`src/rtl/fixed_point_subtract_saturate.sv`:
```
// rtl/fixed_point_subtract_saturate.sv - saturating N-bit stage for an (N+1)-bit difference, 2-entry skid, overflow stats (optional counter: FIXED_POINT_SAT_COUNT_EN)
module fixed_point_subtract_saturate #(
    parameter int N     = 32,
    parameter int CNT_W = 16
) (
    input  logic             clk,
    input  logic             rst,
    input  logic             in_valid,
    output logic             in_ready,
    input  logic [N:0]       in_diff,
    input  logic             in_carry,
    output logic             out_valid,
    input  logic             out_ready,
    output logic [N-1:0]     out_c,
    output logic             out_carry,
    output logic             out_ovf,
    input  logic             clear_stats,
    output logic             ovf_sticky,
    output logic [CNT_W-1:0] ovf_count
);

    localparam logic [N-1:0] MAX_POS = {1'b0, {(N-1){1'b1}}};
    localparam logic [N-1:0] MIN_NEG = {1'b1, {(N-1){1'b0}}};

    // Occupancy state; bit 1 is out_valid, bit 0 marks a held skid entry.
    typedef enum logic [1:0] {
        EMPTY = 2'b00,
        ONE   = 2'b10,
        FULL  = 2'b11
    } state_t;

    state_t       state;
    logic         ovf;
    logic [N-1:0] sat_c;
    logic         in_fire;
    logic         out_fire;
    logic [N-1:0] skid_c;
    logic         skid_carry;
    logic         skid_ovf;

    assign out_valid = state[1];
    assign in_fire   = in_valid & in_ready;
    assign out_fire  = out_valid & out_ready;

    // Overflow when the sign bit disagrees with the top result bit; clamp toward the true sign.
    always_comb begin
        ovf   = in_diff[N] ^ in_diff[N-1];
        sat_c = in_diff[N-1:0];
        if (ovf) begin
            sat_c = in_diff[N] ? MIN_NEG : MAX_POS;
        end
    end

    // Output register plus skid entry; in_ready is registered so it never depends on same-cycle handshakes.
    always_ff @(posedge clk or posedge rst) begin
        if (rst) begin
            state      <= EMPTY;
            in_ready   <= 1'b1;
            out_c      <= '0;
            out_carry  <= 1'b0;
            out_ovf    <= 1'b0;
            skid_c     <= '0;
            skid_carry <= 1'b0;
            skid_ovf   <= 1'b0;
        end else begin
            case (state)
                EMPTY: begin
                    if (in_fire) begin
                        out_c     <= sat_c;
                        out_carry <= in_carry;
                        out_ovf   <= ovf;
                        state     <= ONE;
                    end
                end
                ONE: begin
                    if (in_fire && out_fire) begin
                        out_c     <= sat_c;
                        out_carry <= in_carry;
                        out_ovf   <= ovf;
                    end else if (in_fire) begin
                        skid_c     <= sat_c;
                        skid_carry <= in_carry;
                        skid_ovf   <= ovf;
                        state      <= FULL;
                        in_ready   <= 1'b0;
                    end else if (out_fire) begin
                        state <= EMPTY;
                    end
                end
                FULL: begin
                    if (out_fire) begin
                        out_c     <= skid_c;
                        out_carry <= skid_carry;
                        out_ovf   <= skid_ovf;
                        state     <= ONE;
                        in_ready  <= 1'b1;
                    end
                end
                default: begin
                    state    <= EMPTY;
                    in_ready <= 1'b1;
                end
            endcase
        end
    end

    // Sticky flag: clear first so a same-cycle overflow event still sets it.
    always_ff @(posedge clk or posedge rst) begin
        if (rst) begin
            ovf_sticky <= 1'b0;
        end else if (in_fire && ovf) begin
            ovf_sticky <= 1'b1;
        end else if (clear_stats) begin
            ovf_sticky <= 1'b0;
        end
    end

`ifdef FIXED_POINT_SAT_COUNT_EN
    // Saturating event counter; a clear coinciding with an event restarts the count at one.
    always_ff @(posedge clk or posedge rst) begin
        if (rst) begin
            ovf_count <= '0;
        end else if (clear_stats) begin
            ovf_count <= (in_fire && ovf) ? CNT_W'(1) : '0;
        end else if (in_fire && ovf && (ovf_count != {CNT_W{1'b1}})) begin
            ovf_count <= ovf_count + CNT_W'(1);
        end
    end
`else
    assign ovf_count = '0;
`endif

endmodule

```
`config.mk`:
```
export PLATFORM = ihp-sg13g2
export DESIGN_NAME = fixed_point_subtract_saturate
export DESIGN_NICKNAME = d
export VERILOG_FILES = /design/src/rtl/fixed_point_subtract_saturate.sv
export SDC_FILE = /design/constraint.sdc
export NUM_CORES = 1
export LEC_CHECK = 0
export BUFFER_PORTS_ARGS = -buffer_cell sg13g2_buf_2
export CAP_MARGIN = 20
export CORE_MARGIN = 20
export CORE_UTILIZATION = 45
export DETAILED_ROUTE_END_ITERATION = 10
export PLACE_DENSITY = 0.69
export SETUP_SLACK_MARGIN = 0.05
export SKIP_CTS_REPAIR_TIMING = 1
export SKIP_LAST_GASP = 1
export SYNTH_ARGS = -nofsm -noshare
export SYNTH_HDL_FRONTEND = slang
export SYNTH_SLANG_ARGS = --single-unit
```
`constraint.sdc`:
```
create_clock -name clk -period 2 [get_ports clk]
set_input_delay 0.1 -clock clk [delete_from_list [all_inputs] [get_ports clk]]
set_output_delay 0.1 -clock clk [all_outputs]
set_load 0.005 [all_outputs]
```
# Word level (Yosys, flattened, before mapping)
# Cells that the tools add are included.
word_totals:
  regBits: 72
  out_inout_bits: 53
op_classes:
  n_mux: 26
  n_bitwise: 5
  reduce_logical: 9
  n_eq_ne: 8
op_table:
  columns: ["operator", "count"]
  rows:
  - ["2-to-1 mux 32 bit", 5]
  - ["case mux 32 bit (3 select lines)", 1]
  - ["AND reduction 4 bit", 3]
  - ["2-to-1 mux 1 bit", 11]
  - ["2-to-1 mux 2 bit", 5]
  - ["inequality test 2 bit, second input constant", 5]
  - ["case mux 1 bit (3 select lines)", 3]
  - ["case mux 2 bit (3 select lines)", 1]
  - ["equality test 2 bit, second input constant", 2]
  - ["inequality test 3 bit, second input constant", 1]
  - ["AND reduction 3 bit", 1]
  - ["nonzero test 3 bit", 1]
  - ["bitwise AND 1 bit", 2]
  - ["logical AND 1 bit", 2]
  - ["zero test 2 bit", 1]
  - ["NOT 1 bit", 2]
  - ["nonzero test 2 bit", 1]
  - ["XOR 1 bit", 1]

# Longest topological paths before layout
# Gate-level depths: netlist of run 1.
depth:
  depth_word: 5
  ltp_mapped: 7
  ltp_nobuf: 4

# Worst setup path before layout of run 1
# Ideal clock, no wire load.
synth_path:
  path_kind: "register to register"
  startpoint: "register state[1]"
  endpoint: "register skid_c[10]"
  period_less_slack_ns: 0.903
  setup_time_ns: 0.129
  path_stages_with_launch: 7
  setup_slack_ns: 1.097
  arrival_time_ns: 0.775
  path_cell_list: "dfrbpq_1 nor2b_2 nand3b_1 buf_4 buf_16 buf_16 o21ai_1"
synth_via:
  elab_chain_cells: 4
synth_lines:
  columns: ["element", "line", "text"]
  rows:
  - ["start: declaration", "32", "state_t state;"]
  - ["start signal: assignment", "57", "state <= EMPTY;"]
  - ["start signal: assignment", "72", "state <= ONE;"]
  - ["start signal: assignment", "84", "state <= FULL;"]
  - ["bitwise AND 1 bit", "43", "assign out_fire = out_valid & out_ready;"]
  - ["logical AND 1 bit", "76", "if (in_fire && out_fire) begin"]
  - ["NOT 1 bit (no line)", null, null]
  - ["AND reduction 3 bit (no line) (*)", null, null]
  - ["end signal: assignment", "81", "skid_c <= sat_c;"]
  - ["end: declaration", "37", "logic [N-1:0] skid_c;"]
# Every way passes the cells marked *; elsewhere a longest branch is shown, timed or not.
# A chain may end at the register's enable or synchronous reset.

# Final worst setup path of run 1
layout_path:
  startpoint: "register state[1]"
  endpoint: "register skid_c[3]"
# The elaborated chain is that of the path after synthesis.

==> results of run 1 <==
==> registers in the layout (all words and copies together), names as in the netlist <==
| name | count |
|---|---|
| state | 2 |
| ovf_sticky | 1 |
| out_ovf | 1 |
| skid_c | 32 |
| out_carry | 1 |
| skid_carry | 1 |
| skid_ovf | 1 |
| out_c | 32 |
| in_ready | 1 |
==> cell usage in the layout (no fill, tap or decap), drive strengths merged <==
master,n
buf,144
dfrbpq,72
o21ai,68
nand2,66
mux2,38
nor2b,35
nand2b,32
a21oi,32
tielo,16
inv,11
dlygate4sd3,5
and2,1
nor2,1
nor3,1
nand3b,1
xnor2,1
==> power groups by stage <==
stage / Combinational, uW / Sequential, uW / Clock (uW)
2_1_floorplan: 466 / 3010 / 0
6_report: 817 / 3040 / 1010
5_1_grt: 913 / 3100 / 1090
3_3_place_gp: 807 / 3050 / 0
3_5_place_dp: 835 / 3060 / 0
4_1_cts: 835 / 3050 / 1030
==> worst paths after layout <==
kind	start	end	cells after the start
worst max register to register	state[1]	skid_c[3]	5
worst min-delay path	rst	out_c[22]	2
worst max-delay path	state[1]	skid_c[3]	5
worst min register to register	skid_c[1]	skid_c[1]	2
min in group clk	in_diff[18]	skid_c[18]	4
max in group asynchronous	rst	skid_c[3]	4
==> kinds of logic (layout without fill, tap and decap cells) <==
family / Yosys count / in the layout / synth area share, %
multiplexers: 38 / 38 / 9.837
flip-flops: 72 / 72 / 50.32
buffers and inverters: 50 / 160 / 10.33
other: 1 / 16 / 0.1035
AND/OR/NAND/NOR: 137 / 137 / 16.26
AO/OA/AOI/OAI: 100 / 100 / 12.94
XOR/XNOR: 1 / 1 / 0.2071
==> final cells by class <==
cell class / count / area, sq um
fillers: 857 / 7051
flip-flops and latches: 72 / 3527
multi-input cells: 276 / 2751
repair buffers: 132 / 1141
clock buffers: 17 / 391.9
tie cells: 16 / 116.1
clock inverters: 8 / 43.55
inverters: 3 / 16.33
==> layer usage <==
metal	wire length, um	up-vias
Metal5	0	-
Metal4	165	0
Metal1	-	1595
Metal3	5912	22
Metal2	6609	1255
==> through the flow <==
| step | util (%) | setup WS (ns) | hold WS, ns | power [uW] | cells |
|---|---|---|---|---|---|
| CTS | 52.57 | 0.6792 | -0.04336 | 4917 | 519 |
| global placement | 49.67 | 0.7113 | 0.2713 | 3858 | 494 |
| finish | 53.11 | 0.6943 | 0.04336 | 4872 | 524 |
| global route | 53.11 | 0.5465 | 0.02898 | 5099 | 524 |
| floorplan | - | 0.4377 | 0.2189 | 3475 | 414 |
| detailed placement | 49.67 | 0.6989 | 0.2756 | 3899 | 494 |
==> critical path: cells and delay by family, from the launching register on <==
| family | cells | cell delay, ns |
|---|---|---|
| compound gates | 1 | 0.12 |
| buf+inv | 2 | 0.39 |
| simple gates | 2 | 0.45 |
| flops | 1 | 0.21 |
==> impl_results.rst, run 1 <==
.. list-table::
   :header-rows: 1

   * - Metric
     - Value
   * - Maximum number of pins on one net before global-route repair
     - 17
   * - Remaining global-route overflow
     - 0
   * - Synthesis-stage register bit count
     - 72
   * - Metal2 track demand over resource
     - 15.59%
   * - Final Hold Viols
     - 0
   * - Half-perimeter wire length of the detailed placement result
     - 10110 um
   * - Final total negative setup slack
     - 0 ns
   * - Count of cell types in the netlist
     - 20
   * - Kind of critical path
     - flop to flop
   * - Stage delay of the slowest cell on the critical path
     - 0.27 ns
   * - Cell internal power dissipation
     - 3930 uW
   * - RSZ-0062 raised after global routing
     - no
   * - Wire length per cell
     - 24.21 um
   * - CP required
     - 2.20 ns
   * - Final wirelength
     - 12690 um
   * - Setup violation total in the final timing report
     - 0
   * - Static Leak
     - 0.4864 uW
   * - Sequential area share after synthesis
     - 50.32%
   * - Cell Rows
     - 32
   * - Class of the worst hold path
     - input port to async pin
   * - Fraction of layout cells with a size suffix above 1
     - 18.32%
   * - Violated checks
     - max-fanout violations
   * - Category of the worst setup path capture point
     - flop
   * - Count of boundary I/O pins
     - 92
   * - Slew Limit Fails
     - 0
   * - Initial core utilization
     - 46.61%
   * - Count of nets left with antenna violations after detail routing
     - 0
   * - Most heavily used metal layer in global routing
     - Metal2
   * - Count of buffers inserted at the top-level ports
     - 75
   * - Post-layout net count
     - 557
   * - Violation count after the first detailed-routing iteration
     - 133
   * - Switch Pwr
     - 941.1 uW
   * - GPL Wtd Cong
     - 0.5256
   * - Cell area after layout
     - 7987 sq um
   * - Vias in the first global route
     - 3027
   * - Area of the core
     - 15040 sq um
   * - Clock latency reported for the late side of the worst-skew pair
     - 0.34 ns
   * - Cell occurring most often along the worst timing path
     - buf_1
   * - Total track usage
     - 6.498%
   * - Sequence of cells on the critical path
     - nor2b_2 > nand3b_1 > buf_1 > buf_1 > o21ai_1
   * - Largest area contributor in the synthesized netlist
     - dfrbpq_1
   * - Data arrival time of the worst path
     - 1.51 ns
   * - Buffer depth of the longest clock path
     - 2
   * - Metal4 global-route usage
     - 0%
   * - Max Fclk
     - 765.8 MHz
   * - Horizontal die dimension
     - 164.8 um
   * - Reported max-cap violation count
     - 0
   * - Clock power frac
     - 20.8%
   * - Pins over their fanout limit
     - 1
   * - Tapcells
     - 0
   * - Vertical die dimension
     - 164.8 um
   * - Critical path's slowest cell
     - nand3b_1
   * - Number of synthesis warnings
     - 1
   * - Area added between synthesis and finish
     - 13.95%
   * - Remaining max-slew budget at the tightest pin
     - 89.62%
   * - Placed inst area
     - 7470 sq um
   * - Worst setup slack for register-to-register paths
     - 0.69 ns
   * - Mean area per synthesized cell
     - 17.57 sq um
   * - Cell count after synthesis
     - 399
   * - Clock Tree Root
     - buf_4
   * - Metal3 track demand over resource in global routing
     - 10.90%
   * - Netlist Area Pre-Place
     - 7009 sq um
   * - Vias
     - 2872
   * - Sequential share of power
     - 62.4%
   * - Count of TritonRoute iterations in the first routing pass
     - 4
   * - Clock transition at the registers of the reported paths
     - 0.03 ns
   * - Routed vias/inst
     - 5.481
   * - Worst-path fanout max
     - 8
   * - Antenna violations before repair
     - 0
   * - Post-route DRC violation count
     - 0
   * - Final worst path period share
     - 65.29%
   * - Clk_skew
     - 0.002549 ns
   * - Critical Path Source Type
     - flop
   * - TritonCTS clock tree
     - done
   * - Yosys top cell area share
     - 50.32%
   * - Total power density per cell area
     - 609.9 nW/um^2
   * - Post-synth top flop
     - dfrbpq_1
   * - Final min period
     - 1.306 ns
   * - Number of diodes
     - 0
   * - Most frequent cell after synthesis
     - dfrbpq_1
   * - Proportion of total power due to net switching
     - 19.32%
   * - Number of buffers inserted during clock tree synthesis
     - 17
   * - Logic pwr share
     - 16.8%
   * - Ranking of synthesized cells by instance count
     - dfrbpq_1 (72), o21ai_1 (68), nand2_1 (66)
   * - Die Footprint
     - 27160 sq um
   * - Slew at the pin with the worst max-slew slack
     - 0.2602 ns
   * - Run status
     - finished, violations left
   * - CTS Sinks
     - 72
   * - Highest ir drop seen on vdd
     - 12.37 mV
   * - Leading cell types by total area after synthesis
     - dfrbpq_1 (50%), mux2_1 (9.8%), o21ai_1 (8.8%)
   * - Number of H-tree branching levels
     - 4
   * - Global-route wire length before repair
     - 19490 um
(Power assumes the default switching activity.)
==> run 2: changes to the inputs <==
- PLACE_DENSITY: 0.69 -> 0.71
- clock period: 2 -> 1.2 ns (I/O delays scaled with it)
==> run 2 against run 1 <==
The run still ends with max-fanout violations unresolved. Non-clock buffer count up 14. Die area unchanged. Register-to-register slack worse by 0.56 ns. Sequential power up 66%. Critical path type is now input port to flop. Critical endpoint is now out_c[25]. Largest cell class unchanged. Largest power group unchanged.
==> impl_results.rst, run 2 (synthesis gave the netlist of run 1 again) <==
.. list-table::
   :header-rows: 1

   * - Metric
     - Value
   * - Die Footprint
     - 27160 sq um
   * - Number of H-tree branching levels
     - 4
   * - Reported max-cap violation count
     - 0
   * - Pins over their fanout limit
     - 1
   * - Class of the worst hold path
     - input port to flop
   * - Highest ir drop seen on vdd
     - 12.37 mV
   * - CTS Sinks
     - 72
   * - TritonCTS clock tree
     - done
   * - Violation count after the first detailed-routing iteration
     - 159
   * - Total track usage
     - 6.550%
   * - Worst R2R End
     - skid_c[18]
   * - Wire length per cell
     - 23.47 um
   * - Count of TritonRoute iterations in the first routing pass
     - 4
   * - Final wirelength
     - 12630 um
   * - Post-layout net count
     - 571
   * - Final total negative setup slack
     - 0 ns
   * - RSZ-0062 raised after global routing
     - no
   * - Final worst path period share
     - 88.40%
   * - Top flop regs
     - out_c: 32 flops, skid_c: 32 flops, state: 2 flops
   * - CP required
     - 1.42 ns
   * - Area of the core
     - 15040 sq um
   * - Initial core utilization
     - 46.61%
   * - Stage delay of the slowest cell on the critical path
     - 0.35 ns
   * - Final min period
     - 1.061 ns
   * - Worst setup startpoint
     - in_valid
   * - GPL Wtd Cong
     - 0.5355
   * - Half-perimeter wire length of the detailed placement result
     - 10130 um
   * - Logic depth of the worst register-to-register path
     - 6
   * - Worst-case setup margin in the final layout
     - 0.1392 ns
   * - Placement-stage worst setup slack
     - 0.05549 ns
   * - Vertical die dimension
     - 164.8 um
   * - Static Leak
     - 0.4809 uW
   * - Max Fclk
     - 942.7 MHz
   * - Slew at the pin with the worst max-slew slack
     - 0.2306 ns
   * - Data arrival time of the worst path
     - 1.28 ns
   * - Run status
     - finished, violations left
   * - Cell Rows
     - 32
   * - Global-route wire length before repair
     - 19610 um
   * - End point of the critical path
     - out_c[25]
   * - Routed vias/inst
     - 5.372
   * - Most common cell after layout, fill and taps aside
     - buf_2
   * - Number of diodes
     - 0
   * - Total power density per cell area
     - 987.1 nW/um^2
   * - Sequence of cells on the critical path
     - dlygate4sd3_1 > buf_2 > nor2b_2 > nor2_1 > nor3_2 > buf_4 > buf_1 > mux2_1
   * - Violated checks
     - max-fanout violations
   * - Critical path's slowest cell
     - dlygate4sd3_1
   * - Final Hold Viols
     - 0
   * - Worst setup slack for register-to-register paths
     - 0.14 ns
   * - Worst-path fanout max
     - 7
   * - Count of boundary I/O pins
     - 92
   * - Setup violation total in the final timing report
     - 0
   * - Category of the worst setup path capture point
     - flop
   * - Number of buffers inserted during clock tree synthesis
     - 17
   * - Critical Path Source Type
     - input port
   * - Slew Limit Fails
     - 0
   * - Count of buffers inserted at the top-level ports
     - 75
   * - Post-route DRC violation count
     - 0
   * - Remaining global-route overflow
     - 0
   * - Maximum number of pins on one net before global-route repair
     - 17
   * - Antenna violations before repair
     - 0
   * - Area added between synthesis and finish
     - 17.32%
   * - Vias
     - 2890
   * - Clock Tree Root
     - buf_4
   * - Kind of critical path
     - input port to flop
   * - Horizontal die dimension
     - 164.8 um
   * - Remaining max-slew budget at the tightest pin
     - 90.80%
   * - Count of nets left with antenna violations after detail routing
     - 0
   * - Launch instance of the worst register-to-register path
     - state[1]
   * - Most frequent cells in the layout
     - buf_2 (82), dfrbpq_1 (71), o21ai_1 (68)
   * - Clk_skew
     - 0.005347 ns
   * - Tapcells
     - 0
   * - Vias in the first global route
     - 3083
   * - Buffer depth of the longest clock path
     - 2
   * - Clock transition at the registers of the reported paths
     - 0.03 ns
   * - Fraction of layout cells with a size suffix above 1
     - 21.00%
   * - Clock latency reported for the late side of the worst-skew pair
     - 0.34 ns
==> run 2: changes by cell type in the layout (fill, tap and decap cells not counted) <==
cell           before  now
dfrbpq_1           72   71
inv_1              11   10
buf_4               1    6
buf_2              76   82
buf_8              16   20
dlygate4sd3_1       5    7
buf_1              51   48
dfrbpq_2            0    1
inv_2               0    1
==> run 2: worst min path at each step <==
stage	end	from	cells past startpoint	slack, ns
after floorplan	state[1]	in_valid	2	0.18
final	skid_c[26]	in_diff[26]	4	0.02
after CTS	ovf_sticky	clear_stats	3	-0.1
after global placement	ovf_sticky	clear_stats	3	0.25
after detailed placement	ovf_sticky	clear_stats	3	0.26
after global routing	skid_c[25]	in_diff[25]	4	0.0009
==> run 2: layer usage <==
layer	vias to the layer above	routed length [um]	global-route usage (%)
Metal1	1633	-	-
Metal2	1241	6441	15.07
Metal3	16	6131	11.49
Metal4	0	53	0
Metal5	-	0	0
==> run 2: critical path, delay by kind of cell <==
family	cells	cell delay [ns]
buffers and inverters	4	0.72
AND/OR/NAND/NOR	3	0.33
multiplexers	1	0.17
==> run 2: power by group <==
| group | internal, uW | switching [uW] |
|---|---|---|
| sequential | 4700 | 348 |
| combinational | 847 | 548 |
| clock | 1020 | 644 |
==> run 2: metrics by stage <==
step	power (uW)	cell area, sq um	hold slack [ns]	std cells	util (%)
after global placement	6461	7642	0.2530	503	50.82
after global routing	8529	8223	0.0009109	538	54.68
after detailed placement	6506	7642	0.2551	503	50.82
after floorplan	5784	7120	0.1789	414	-
final	8117	8223	0.01765	538	54.68
after CTS	8185	8078	-0.09552	528	53.72
==> run 2: cell type report <==
cell class	count	area (sq um)
repair buffers	146	1374
fillers	822	6815
inverters	3	18.14
clock buffers	17	391.9
multi-input cells	276	2751
flip-flops and latches	72	3529
tie cells	16	116.1
clock inverters	8	43.55
